File: src/rtl/mips32_wb_select_if.sv
// mips32_wb_select_if: request, memory-response and write-back signals of the write-back selector
interface mips32_wb_select_if #(
  parameter int DATA_W = 32,
  parameter int IMM_W  = 16
);
  logic              in_valid;
  logic              in_ready;
  logic [1:0]        src_sel;
  logic [1:0]        ld_size;
  logic              ld_signed;
  logic [1:0]        addr_lo;
  logic [DATA_W-1:0] alu_res;
  logic [IMM_W-1:0]  imm;
  logic [DATA_W-1:0] link_pc;
  logic [4:0]        rd_in;
  logic              mem_rvalid;
  logic [DATA_W-1:0] mem_rdata;
  logic              wb_valid;
  logic [DATA_W-1:0] wb_data;
  logic [4:0]        wb_rd;
  logic              wb_err;
  modport slave (
    input  in_valid, src_sel, ld_size, ld_signed, addr_lo, alu_res, imm, link_pc, rd_in,
           mem_rvalid, mem_rdata,
    output in_ready, wb_valid, wb_data, wb_rd, wb_err
  );
  modport master (
    output in_valid, src_sel, ld_size, ld_signed, addr_lo, alu_res, imm, link_pc, rd_in,
           mem_rvalid, mem_rdata,
    input  in_ready, wb_valid, wb_data, wb_rd, wb_err
  );
endinterface

File: src/rtl/mips32_wb_select.sv
// mips32_wb_select: registered write-back source mux with load wait/timeout FSM; WB_LOAD_EXT_EN enables sub-word load extraction and misalignment errors
module mips32_wb_select #(
  parameter int DATA_W   = 32,
  parameter int IMM_W    = 16,
  parameter int WAIT_MAX = 15
) (
  input logic                clk,
  input logic                reset,
  mips32_wb_select_if.slave  bus_io
);
  localparam logic [0:0] IDLE = 1'b0;
  localparam logic [0:0] WAIT = 1'b1;
  localparam int CW = $clog2(WAIT_MAX + 1);
  logic [0:0]        state_q, state_d;
  logic [CW-1:0]     cnt_q, cnt_d;
  logic [4:0]        rd_q, rd_d;
  logic              wb_valid_q, wb_valid_d;
  logic              wb_err_q, wb_err_d;
  logic [DATA_W-1:0] wb_data_q, wb_data_d;
  logic [4:0]        wb_rd_q, wb_rd_d;
  logic              accept;
  logic [DATA_W-1:0] src_val;
  logic [DATA_W-1:0] ld_val;
  logic              misalign;
  assign bus_io.in_ready = state_q == IDLE;
  assign accept          = bus_io.in_valid & (state_q == IDLE);
  assign bus_io.wb_valid = wb_valid_q;
  assign bus_io.wb_err   = wb_err_q;
  assign bus_io.wb_data  = wb_data_q;
  assign bus_io.wb_rd    = wb_rd_q;
  assign src_val = bus_io.src_sel == 2'd0 ? bus_io.alu_res :
                   bus_io.src_sel == 2'd1 ? DATA_W'(bus_io.imm) << (DATA_W - IMM_W) :
                   bus_io.link_pc;
`ifdef WB_LOAD_EXT_EN
  logic [1:0]  size_q, size_d;
  logic [1:0]  addr_q, addr_d;
  logic        sgn_q, sgn_d;
  logic [7:0]  ld_byte;
  logic [15:0] ld_half;
  logic [31:0] ld_word;
  assign ld_byte  = bus_io.mem_rdata[{addr_q, 3'b000} +: 8];
  assign ld_half  = bus_io.mem_rdata[{addr_q[1], 4'b0000} +: 16];
  assign ld_word  = bus_io.mem_rdata[31:0];
  assign ld_val   = size_q == 2'd0 ? (sgn_q ? DATA_W'($signed(ld_byte)) : DATA_W'(ld_byte)) :
                    size_q == 2'd1 ? (sgn_q ? DATA_W'($signed(ld_half)) : DATA_W'(ld_half)) :
                    (sgn_q ? DATA_W'($signed(ld_word)) : DATA_W'(ld_word));
  assign misalign = (size_q == 2'd1 & addr_q[0]) | (size_q[1] & addr_q != 2'd0);
`else
  assign ld_val   = bus_io.mem_rdata;
  assign misalign = 1'b0;
`endif
  // next state: accept a request in IDLE, resolve a pending load in WAIT on data or timeout
  always_comb begin
    state_d    = state_q;
    cnt_d      = cnt_q;
    rd_d       = rd_q;
    wb_valid_d = 1'b0;
    wb_err_d   = 1'b0;
    wb_data_d  = wb_data_q;
    wb_rd_d    = wb_rd_q;
`ifdef WB_LOAD_EXT_EN
    size_d     = size_q;
    addr_d     = addr_q;
    sgn_d      = sgn_q;
`endif
    if (accept) begin
      rd_d = bus_io.rd_in;
`ifdef WB_LOAD_EXT_EN
      size_d = bus_io.ld_size;
      addr_d = bus_io.addr_lo;
      sgn_d  = bus_io.ld_signed;
`endif
      if (bus_io.src_sel == 2'd2) begin
        state_d = WAIT;
        cnt_d   = '0;
      end else begin
        wb_valid_d = 1'b1;
        wb_data_d  = src_val;
        wb_rd_d    = bus_io.rd_in;
      end
    end else if (state_q == WAIT) begin
      if (bus_io.mem_rvalid || cnt_q == CW'(WAIT_MAX - 1)) begin
        state_d    = IDLE;
        wb_valid_d = 1'b1;
        wb_rd_d    = rd_q;
        wb_err_d   = !bus_io.mem_rvalid || misalign;
        wb_data_d  = wb_err_d ? '0 : ld_val;
      end else begin
        cnt_d = cnt_q + CW'(1);
      end
    end
  end
  // state and output registers, synchronously cleared by reset
  always_ff @(posedge clk) begin
    if (reset) begin
      state_q    <= IDLE;
      cnt_q      <= '0;
      rd_q       <= '0;
      wb_valid_q <= 1'b0;
      wb_err_q   <= 1'b0;
      wb_data_q  <= '0;
      wb_rd_q    <= '0;
`ifdef WB_LOAD_EXT_EN
      size_q     <= '0;
      addr_q     <= '0;
      sgn_q      <= 1'b0;
`endif
    end else begin
      state_q    <= state_d;
      cnt_q      <= cnt_d;
      rd_q       <= rd_d;
      wb_valid_q <= wb_valid_d;
      wb_err_q   <= wb_err_d;
      wb_data_q  <= wb_data_d;
      wb_rd_q    <= wb_rd_d;
`ifdef WB_LOAD_EXT_EN
      size_q     <= size_d;
      addr_q     <= addr_d;
      sgn_q      <= sgn_d;
`endif
    end
  end
endmodule

File: src/flat_wrapper.sv
// flat-port wrapper written by rule: the top's interface ports become plain ports
module mips32_wb_select_flat 
#(
  parameter int DATA_W   = 32,
  parameter int IMM_W    = 16,
  parameter int WAIT_MAX = 15
)
  (clk, reset, bus_io_in_valid, bus_io_src_sel, bus_io_ld_size, bus_io_ld_signed, bus_io_addr_lo, bus_io_alu_res, bus_io_imm, bus_io_link_pc, bus_io_rd_in, bus_io_mem_rvalid, bus_io_mem_rdata, bus_io_in_ready, bus_io_wb_valid, bus_io_wb_data, bus_io_wb_rd, bus_io_wb_err);
  mips32_wb_select_if #(.DATA_W(DATA_W), .IMM_W(IMM_W)) bus_io_i ();
  input logic clk;
  input logic reset;
  input wire logic [$bits(bus_io_i.in_valid)-1:0] bus_io_in_valid;
  input wire logic [$bits(bus_io_i.src_sel)-1:0] bus_io_src_sel;
  input wire logic [$bits(bus_io_i.ld_size)-1:0] bus_io_ld_size;
  input wire logic [$bits(bus_io_i.ld_signed)-1:0] bus_io_ld_signed;
  input wire logic [$bits(bus_io_i.addr_lo)-1:0] bus_io_addr_lo;
  input wire logic [$bits(bus_io_i.alu_res)-1:0] bus_io_alu_res;
  input wire logic [$bits(bus_io_i.imm)-1:0] bus_io_imm;
  input wire logic [$bits(bus_io_i.link_pc)-1:0] bus_io_link_pc;
  input wire logic [$bits(bus_io_i.rd_in)-1:0] bus_io_rd_in;
  input wire logic [$bits(bus_io_i.mem_rvalid)-1:0] bus_io_mem_rvalid;
  input wire logic [$bits(bus_io_i.mem_rdata)-1:0] bus_io_mem_rdata;
  output wire logic [$bits(bus_io_i.in_ready)-1:0] bus_io_in_ready;
  output wire logic [$bits(bus_io_i.wb_valid)-1:0] bus_io_wb_valid;
  output wire logic [$bits(bus_io_i.wb_data)-1:0] bus_io_wb_data;
  output wire logic [$bits(bus_io_i.wb_rd)-1:0] bus_io_wb_rd;
  output wire logic [$bits(bus_io_i.wb_err)-1:0] bus_io_wb_err;
  assign bus_io_i.in_valid = bus_io_in_valid;
  assign bus_io_i.src_sel = bus_io_src_sel;
  assign bus_io_i.ld_size = bus_io_ld_size;
  assign bus_io_i.ld_signed = bus_io_ld_signed;
  assign bus_io_i.addr_lo = bus_io_addr_lo;
  assign bus_io_i.alu_res = bus_io_alu_res;
  assign bus_io_i.imm = bus_io_imm;
  assign bus_io_i.link_pc = bus_io_link_pc;
  assign bus_io_i.rd_in = bus_io_rd_in;
  assign bus_io_i.mem_rvalid = bus_io_mem_rvalid;
  assign bus_io_i.mem_rdata = bus_io_mem_rdata;
  assign bus_io_in_ready = bus_io_i.in_ready;
  assign bus_io_wb_valid = bus_io_i.wb_valid;
  assign bus_io_wb_data = bus_io_i.wb_data;
  assign bus_io_wb_rd = bus_io_i.wb_rd;
  assign bus_io_wb_err = bus_io_i.wb_err;
  mips32_wb_select #(.DATA_W(DATA_W), .IMM_W(IMM_W), .WAIT_MAX(WAIT_MAX)) u_core (.clk(clk), .reset(reset), .bus_io(bus_io_i));
endmodule
File: config.mk
export PLATFORM = ihp-sg13g2
export DESIGN_NAME = mips32_wb_select_flat
export DESIGN_NICKNAME = d
export VERILOG_FILES = /design/src/rtl/mips32_wb_select_if.sv /design/src/rtl/mips32_wb_select.sv /design/src/flat_wrapper.sv
export SDC_FILE = /design/constraint.sdc
export NUM_CORES = 1
export LEC_CHECK = 0
export ABC_CLOCK_PERIOD_IN_PS = 2200
export BUFFER_PORTS_ARGS = -buffer_cell sg13g2_buf_1
export CELL_PAD_IN_SITES_DETAIL_PLACEMENT = 0
export CELL_PAD_IN_SITES_GLOBAL_PLACEMENT = 1
export CORE_AREA = 20 20 123 166
export DETAILED_ROUTE_END_ITERATION = 8
export DIE_AREA = 0 0 143 186
export PLACE_DENSITY_LB_ADDON = 0.1
export SLEW_MARGIN = 20
export SYNTH_ARGS = -nofsm -noshare
export SYNTH_HDL_FRONTEND = slang
export SYNTH_SLANG_ARGS = --single-unit
File: constraint.sdc
create_clock -name clk -period 2.2 [get_ports clk]
set_input_delay 0.44 -clock clk [delete_from_list [all_inputs] [get_ports clk]]
set_output_delay 0.44 -clock clk [all_outputs]
set_load 0.05 [all_outputs]
File: ihp-sg13g2_excerpts/config.mk
# From ihp-sg13g2/config.mk (excerpt)
# The design's config.mk overrides what is set with ?=.
export DONT_USE_CELLS += \
sg13g2_lgcp_1 \
sg13g2_sighold \
sg13g2_slgcp_1 \
sg13g2_dfrbp_2
export IO_PLACER_V ?= Metal2
export IO_PLACER_H ?= Metal3
export CORE_MARGIN ?= 17.5
export PLACE_DENSITY ?= 0.65
export MIN_ROUTING_LAYER    ?= Metal2
export MAX_ROUTING_LAYER    ?= Metal5
File: ihp-sg13g2_excerpts/tech.lef
# From ihp-sg13g2/lef/sg13g2_tech.lef (excerpt)
LAYER Metal1
  TYPE ROUTING ;
  DIRECTION HORIZONTAL ;
  PITCH 0.42 ;
  WIDTH 0.16 ;
END Metal1
LAYER Metal2
  TYPE ROUTING ;
  DIRECTION VERTICAL ;
  PITCH 0.48 ;
  WIDTH 0.20 ;
END Metal2
LAYER Metal3
  TYPE ROUTING ;
  DIRECTION HORIZONTAL ;
  PITCH 0.42 ;
  WIDTH 0.20 ;
END Metal3
LAYER Metal4
  TYPE ROUTING ;
  DIRECTION VERTICAL ;
  PITCH 0.48 ;
  WIDTH 0.20 ;
END Metal4
LAYER Metal5
  TYPE ROUTING ;
  DIRECTION HORIZONTAL ;
  PITCH 0.42 ;
  WIDTH 0.20 ;
END Metal5
# From ihp-sg13g2/lef/sg13g2_stdcell.lef (excerpt)
SITE CoreSite
  CLASS CORE ;
  SIZE 0.48 BY 3.78 ;
END CoreSite
File: ihp-sg13g2_excerpts/setRC.tcl
# From ihp-sg13g2/setRC.tcl (excerpt)
# Resistance in kohm and capacitance in pF, per um of wire. Final timing uses extracted values instead.
set_layer_rc -layer Metal2 -resistance 2.53519E-03 -capacitance 1.69121E-04
set_layer_rc -layer Metal3 -resistance 1.54329E-03 -capacitance 1.82832E-04
set_layer_rc -layer Metal4 -resistance 6.31424E-04 -capacitance 1.66454E-04
set_layer_rc -layer Metal5 -resistance 6.84051E-04 -capacitance 8.57431E-05
set_wire_rc -signal -resistance 2.07259E-03 -capacitance 1.73072E-04
set_wire_rc -clock -resistance 2.48603E-03 -capacitance 1.44812E-04
File: ihp-sg13g2_excerpts/cells.lib
/* Parts of the Liberty data used for synthesis and timing (excerpt, values as in the source). It
   holds, for a selection of cell families, the type with the most instances after synthesis. Some
   cells of the worst setup path after layout are included. Delay tables are given for some arcs of
   that path, cut to the rows and columns near its slews and loads. Of an arc's conditions, only
   those that set its delay on the path are kept. Further tables are examples, with their first few
   index points only. Everything else is left out. */
/* ihp-sg13g2/lib/sg13g2_stdcell_typ_1p20V_25C.lib */
library (sg13g2_stdcell_typ_1p20V_25C) {
  delay_model : table_lookup;
  capacitive_load_unit (1,pf);
  leakage_power_unit : "1pW";
  time_unit : "1ns";
  voltage_unit : "1V";
  nom_temperature : 25;
  nom_voltage : 1.2;
  operating_conditions (sg13g2_stdcell_typ_1p20V_25C) {
    process : 1;
    temperature : 25;
    voltage : 1.2;
  }
  power_lut_template (POWER_7x7ds1) {
    variable_1 : input_transition_time;
    variable_2 : total_output_net_capacitance;
  }
  lu_table_template (TIMING_DELAY_7x7ds1) {
    variable_1 : input_net_transition;
    variable_2 : total_output_net_capacitance;
  }
  power_lut_template (passive_POWER_7x1ds1) {
    variable_1 : input_transition_time;
  }
  cell (sg13g2_a221oi_1) {
    area : 14.5152;
    cell_leakage_power : 157.856;
    pin (Y) {
      direction : "output";
      function : "!((A1*A2)+(B1*B2)+C1)";
      timing () {
        related_pin : "B1";
        timing_sense : negative_unate;
        timing_type : combinational;
        when : "(A1 * !A2 * B2 * !C1)";
        cell_rise (TIMING_DELAY_7x7ds1) {
          index_1 ("0.0186, 0.0966");
          index_2 ("0.001, 0.0234");
          values ( \
            "0.0954356, 0.296232", \
            "0.122105, 0.32595" \
          );
        }
      }
      timing () {
        related_pin : "B2";
        timing_sense : negative_unate;
        timing_type : combinational;
        when : "(A1 * !A2 * B1 * !C1)";
        cell_fall (TIMING_DELAY_7x7ds1) {
          index_1 ("0.0966, 0.174");
          index_2 ("0.001, 0.0234");
          values ( \
            "0.0800068, 0.18212", \
            "0.100425, 0.214726" \
          );
        }
      }
      internal_power () {
        related_pin : "C1";
        rise_power (POWER_7x7ds1) {
          index_1 ("0.0186, 0.0966, 0.174");
          index_2 ("0.001, 0.0234, 0.039");
          values ( \
            "0.00379407, 0.00411218, 0.00411324", \
            "0.0036482, 0.00386888, 0.00390409", \
            "0.00378523, 0.00387392, 0.00384351" \
          );
        }
      }
    }
    pin (A1) {
      direction : "input";
      capacitance : 0.00296655;
    }
    pin (A2) {
      direction : "input";
      capacitance : 0.00300247;
    }
    pin (B1) {
      direction : "input";
      capacitance : 0.00292453;
    }
    pin (B2) {
      direction : "input";
      capacitance : 0.00302059;
    }
    pin (C1) {
      direction : "input";
      capacitance : 0.0028559;
    }
  }
  cell (sg13g2_buf_1) {
    area : 7.2576;
    pin (X) {
      direction : "output";
      function : "A";
      timing () {
        related_pin : "A";
        timing_sense : positive_unate;
        timing_type : combinational;
        cell_rise (TIMING_DELAY_7x7ds1) {
          index_1 ("0.0186, 0.0966, 0.174, 0.3294");
          index_2 ("0.001, 0.0234, 0.039, 0.0648, 0.108");
          values ( \
            "0.0497009, 0.115315, 0.158891, 0.230819, 0.350969", \
            "0.0829743, 0.149228, 0.192875, 0.26469, 0.385024", \
            "0.103788, 0.170779, 0.214343, 0.286279, 0.406452", \
            "0.132908, 0.202704, 0.246186, 0.317797, 0.437829" \
          );
        }
      }
    }
    pin (A) {
      direction : "input";
      capacitance : 0.00226339;
    }
  }
  cell (sg13g2_dfrbpq_1) {
    area : 48.9888;
    cell_leakage_power : 510.516;
    pin (Q) {
      direction : "output";
      function : "IQ";
    }
    pin (CLK) {
      direction : "input";
      capacitance : 0.00276968;
      internal_power () {
        rise_power (passive_POWER_7x1ds1) {
          index_1 ("0.0186, 0.0966");
          values ( \
            "0.0110468, 0.0106605" \
          );
        }
      }
    }
    pin (D) {
      direction : "input";
      capacitance : 0.00141962;
    }
    pin (RESET_B) {
      direction : "input";
      capacitance : 0.00508666;
    }
    ff (IQ,IQN) {
      clear : "RESET_B'";
      clocked_on : "CLK";
      next_state : "D";
    }
  }
  cell (sg13g2_inv_1) {
    area : 5.4432;
    cell_leakage_power : 63.0032;
    pin (Y) {
      direction : "output";
      function : "!(A)";
    }
    pin (A) {
      direction : "input";
      capacitance : 0.00286745;
    }
  }
  cell (sg13g2_mux2_1) {
    area : 18.144;
    cell_leakage_power : 246.339;
    pin (X) {
      direction : "output";
      function : "(!S*A0)+(S*A1)";
      timing () {
        related_pin : "S";
        timing_sense : negative_unate;
        timing_type : combinational;
        when : "(A0 * !A1)";
        cell_fall (TIMING_DELAY_7x7ds1) {
          index_1 ("0.0186, 0.0966, 0.174, 0.3294");
          index_2 ("0.001, 0.0234, 0.039");
          values ( \
            "0.138607, 0.204684, 0.240811", \
            "0.171992, 0.237997, 0.274246", \
            "0.193266, 0.259153, 0.295551", \
            "0.223782, 0.289763, 0.326061" \
          );
        }
      }
    }
    pin (A0) {
      direction : "input";
      capacitance : 0.00278055;
    }
    pin (A1) {
      direction : "input";
      capacitance : 0.00288461;
    }
    pin (S) {
      direction : "input";
      capacitance : 0.00505031;
    }
  }
  cell (sg13g2_o21ai_1) {
    area : 9.072;
    cell_leakage_power : 126.64;
    pin (Y) {
      direction : "output";
      function : "!((A1+A2)*B1)";
    }
    pin (A1) {
      direction : "input";
      capacitance : 0.00337155;
    }
    pin (A2) {
      direction : "input";
      capacitance : 0.0033406;
    }
    pin (B1) {
      direction : "input";
      capacitance : 0.00320963;
    }
  }
}
Use of the excerpt's cells after synthesis
{"cell_type": "dfrbpq_1", "count": 49, "total_area_um2": 2400.5}
{"cell_type": "a221oi_1", "count": 48, "total_area_um2": 696.7}
{"cell_type": "mux2_1", "count": 37, "total_area_um2": 671.3}
{"cell_type": "inv_1", "count": 21, "total_area_um2": 114.3}
{"cell_type": "o21ai_1", "count": 20, "total_area_um2": 181.4}
{"cell_type": "buf_1", "count": 20, "total_area_um2": 145.2}
{"cell_type": "types not in the excerpt (22)", "count": 134, "total_area_um2": 1375.3}
{"cell_type": "all cells", "count": 329, "total_area_um2": 5584.7}

Cell delays on the worst setup path of the routed design
Loads are pin plus wire capacitance. Wire resistance can move a delay away from a plain table lookup.
{"block": "layout_launch", "path_kind": "input -> register", "port_arrival_ns": 0.4400}
{"cell_type": "buf_1", "pins": "A->X", "edge_in_out": "rise->rise", "input_wire_delay_ns": 0.0000, "in_slew_ns": 0.0001, "fanout": 6, "load_cap_pF": 0.0333, "cell_delay_ns": 0.1346, "t_out_ns": 0.5747}
{"cell_type": "buf_1", "pins": "A->X", "edge_in_out": "rise->rise", "input_wire_delay_ns": 0.0006, "in_slew_ns": 0.1413, "fanout": 8, "load_cap_pF": 0.0567, "cell_delay_ns": 0.2538, "t_out_ns": 0.8291}
{"cell_type": "buf_1", "pins": "A->X", "edge_in_out": "rise->rise", "input_wire_delay_ns": 0.0014, "in_slew_ns": 0.2354, "fanout": 6, "load_cap_pF": 0.0374, "cell_delay_ns": 0.2222, "t_out_ns": 1.0527}
{"cell_type": "mux2_1", "pins": "S->X", "edge_in_out": "rise->fall", "input_wire_delay_ns": 0.0003, "in_slew_ns": 0.1583, "fanout": 1, "load_cap_pF": 0.0087, "cell_delay_ns": 0.2115, "t_out_ns": 1.2646}
{"cell_type": "a221oi_1", "pins": "B1->Y", "edge_in_out": "fall->rise", "input_wire_delay_ns": 0.0001, "in_slew_ns": 0.0498, "fanout": 1, "load_cap_pF": 0.0054, "cell_delay_ns": 0.1458, "t_out_ns": 1.4106}
{"cell_type": "a221oi_1", "pins": "B2->Y", "edge_in_out": "rise->fall", "input_wire_delay_ns": 0.0001, "in_slew_ns": 0.1391, "fanout": 1, "load_cap_pF": 0.0028, "cell_delay_ns": 0.0998, "t_out_ns": 1.5105}
{"block": "layout_path_end", "t_arrival_ns": 1.5105, "required_time_ns": 2.2392, "setup_slack_ns": 0.7288}

==> run_results.csv <==
group,metric,value,unit
global_route,grt_pass1_wl,22.95,mm
sta,fmaxAchievable,679.7,MHz
detailed_routing,via_per_inst,5.530,
floorplanning,io-pin-count,168,
floorplanning,initial_core_util,38.87,%
cells_and_area,nets,693,
clock_network,clock-sinks,49,
worst_setup_path,arrival,1.51,ns
power,peakVddDrop,0.004368,V
clock_network,ctsResizeCount,0,
sta,skew,0.004425,ns
detailed_routing,drtIter0Drc,151,
cells_and_area,diodes,0,
worst_setup_path,r2r-start,"u_core.state_q",
detailed_routing,vias,3152,
power,pwr-share-seq,58.1,%
sta,maxSlewViolCount,0,
cells_and_area,drive_gt1_share,2.456,%
clock_network,htreeDepth,3,
clock_network,clockBufferDepth,2,
worst_setup_path,worstSetupStartpointType,"primary input",
detailed_routing,wl_metal3,6.938,mm
worst_setup_path,crit_required,2.24,ns
power,internal-power,0.001736,W
outcome,status,"finished, final reports clean",
floorplanning,die_y,186,um
cells_and_area,final_cell_area,7359,um2
worst_setup_path,critPathMaxFanout,8,
floorplanning,num_rows,37,
sta,min_period,1.471,ns
hold_path,hp-class,"reg -> reg",
sta,drv_fanout,0,
cells_and_area,seq_area,2400,um2
worst_setup_path,crit_path_end_kind,"register",
placement,hpwlAfterDp,12.94,mm
sta,grt_setup_unrepaired,"no",
clock_network,cts_setup_buffers,0,
placement,dpl_cell_area,7109,um2
detailed_routing,drc_errors,0,
synth,yosysWarnings,1,
sta,finalHoldViolations,0,
sta,hold_slack,0.3012,ns
sta,fin_setup_tns,0,ns
cells_and_area,final_common_cell,"buf_1",
synth,synth_cells,329,
clock_network,clock_latency,0.17,ns
global_route,grt.overflow.total,0,
floorplanning,tap_cells,0,
worst_setup_path,critPathKind,"in -> reg",
cells_and_area,syn_to_final_growth,31.77,%
detailed_routing,first_pass_iters,5,
detailed_routing,wl,15.29,mm
detailed_routing,wirelength_metal2,8.094,mm
floorplanning,die-area,26600,um2
global_route,antenna_found_initial,0,
global_route,grt_pass1_vias,3283,
detailed_routing,ant_nets,0,
global_route,track_usage,7.901,%
sta,setup_viol,0,
sta,tightest_slew,0.3375,ns
clock_network,holdBufCountCts,0,
synth,synth-seq-area-share,42.98,%
clock_network,clockRootBuffer,"buf_8",
detailed_routing,wl_per_cell,26.82,um
clock_network,cts_made_buffers,9,
synth,synthFlopType,"dfrbpq_1",
synth,synth.distinct_cells,28,
synth,ys_ff_latch,49,
placement,place_congestion,0.5765,
power,p_per_area,303.3,nW/um2
floorplanning,core_area,14370,um2
detailed_routing,route.metal4.wl,255,um
floorplanning,die_w,143,um
global_route,grt_max_degree,9,
synth,synthesis.area,5585,um2
sta,slew-limit-headroom,86.54,%
run,drv_cap,0,
hold_path,hp-start,"u_core.bus_io.wb_data[29]",
clock_network,cts.reportedPaths.clkPinSlew,0.03,ns
cells_and_area,final_cell_mix,"buf_1, dfrbpq_1, tiehi",
power,clkPwrFrac,24.4,%
clock_network,cts_tree,"built",
power,combPwrFrac,17.5,%
power,p_leak,461.1,nW
power,swShare,22.20,%
synth,avgSynthCellArea,16.97,um2
cells_and_area,multi_input_area,2678,um2
placement,io_buffers,162,
power,switching_power,0.0004955,W
cells_and_area,fill_cells,879,
sta,period_share,66.87,%
worst_setup_path,critPathLaunch,"bus_io_src_sel[1]",
## power by group through the flow
stage	Combinational, W	Sequential [W]	Clock [W]
final	0.000392	0.00130	0.000545
after global routing	0.000429	0.00130	0.000597
after CTS	0.000395	0.00130	0.000561
after detailed placement	0.000393	0.00131	0
after global placement	0.000390	0.00131	0
after floorplan	0.000189	0.00139	0
## cells in the mapped netlist (3+ instances only)
| cell type | count | area [um2] |
|---|---|---|
| nor2_1 | 5 | 36.29 |
| dfrbpq_1 | 49 | 2400 |
| a21oi_1 | 43 | 390.1 |
| buf_1 | 20 | 145.2 |
| buf_2 | 9 | 81.65 |
| inv_1 | 21 | 114.3 |
| buf_8 | 3 | 70.76 |
| nand2b_1 | 4 | 36.29 |
| buf_4 | 6 | 87.09 |
| mux2_1 | 37 | 671.3 |
| a221oi_1 | 48 | 696.7 |
| nand3_1 | 18 | 163.3 |
| nor2b_1 | 7 | 63.50 |
| or4_1 | 16 | 232.2 |
| o21ai_1 | 20 | 181.4 |
| nand2_1 | 11 | 79.83 |
## critical path, stage by stage
cell and delay [ns]:
buf_1 0.13, buf_1 0.25, buf_1 0.22, mux2_1 0.21
a221oi_1 0.15, a221oi_1 0.10
## cells by family after synthesis
logic type	synth area share [%]
compound gates	23.16
simple gates	12.77
buf+inv	8.934
flops	42.98
mux	12.02
other cells	0.1300
## sequential cells by signal (all words and copies together) (netlist names)
signal / count
u_core.bus_io.wb_valid: 1
u_core.cnt_q: 4
u_core.bus_io.wb_err: 1
u_core.rd_q: 5
u_core.bus_io.wb_rd: 5
u_core.bus_io.wb_data: 32
u_core.state_q: 1
## path summary, 6_finish.rpt
| kind | end | slack [ns] | cells after the start |
|---|---|---|---|
| worst max-delay path | u_core.bus_io.wb_data[22] | 0.73 | 6 |
| worst min register to register | u_core.bus_io.wb_data[29] | 0.30 | 2 |
| worst max register to register | u_core.bus_io.wb_rd[0] | 0.80 | 5 |
| worst min-delay path | u_core.bus_io.wb_data[29] | 0.30 | 2 |
## per-stage QoR
step / total power, W / setup slack, ns / util [%] / instances
finish: 0.002232 / 0.7288 / 51.23 / 570
CTS: 0.002253 / 0.6935 / 51.23 / 570
detailed placement: 0.001701 / 0.5179 / 49.48 / 554
floorplan: 0.001579 / 0.9287 / - / 377
global placement: 0.001696 / 0.5419 / 49.48 / 554
global route: 0.002327 / 0.5922 / 51.23 / 570
## layout make-up
class                   count  share of cell area [%]
multi-input cells         220                   36.39
flip-flops and latches     49                   32.62
repair buffers            215                   21.20
tie cells                  49                   4.832
clock buffers               9                   2.885
inverters                  21                   1.553
clock inverters             7                  0.5178
## layer usage
layer / vias up / part of all wire (%) / GRT usage [%]
Metal1: 1718 / - / -
Metal2: 1394 / 53 / 20.03
Metal3: 40 / 45 / 12.40
Metal4: 0 / 1.7 / 0
Metal5: - / 0 / 0
Note: power is estimated with default switching activity, not from simulation.
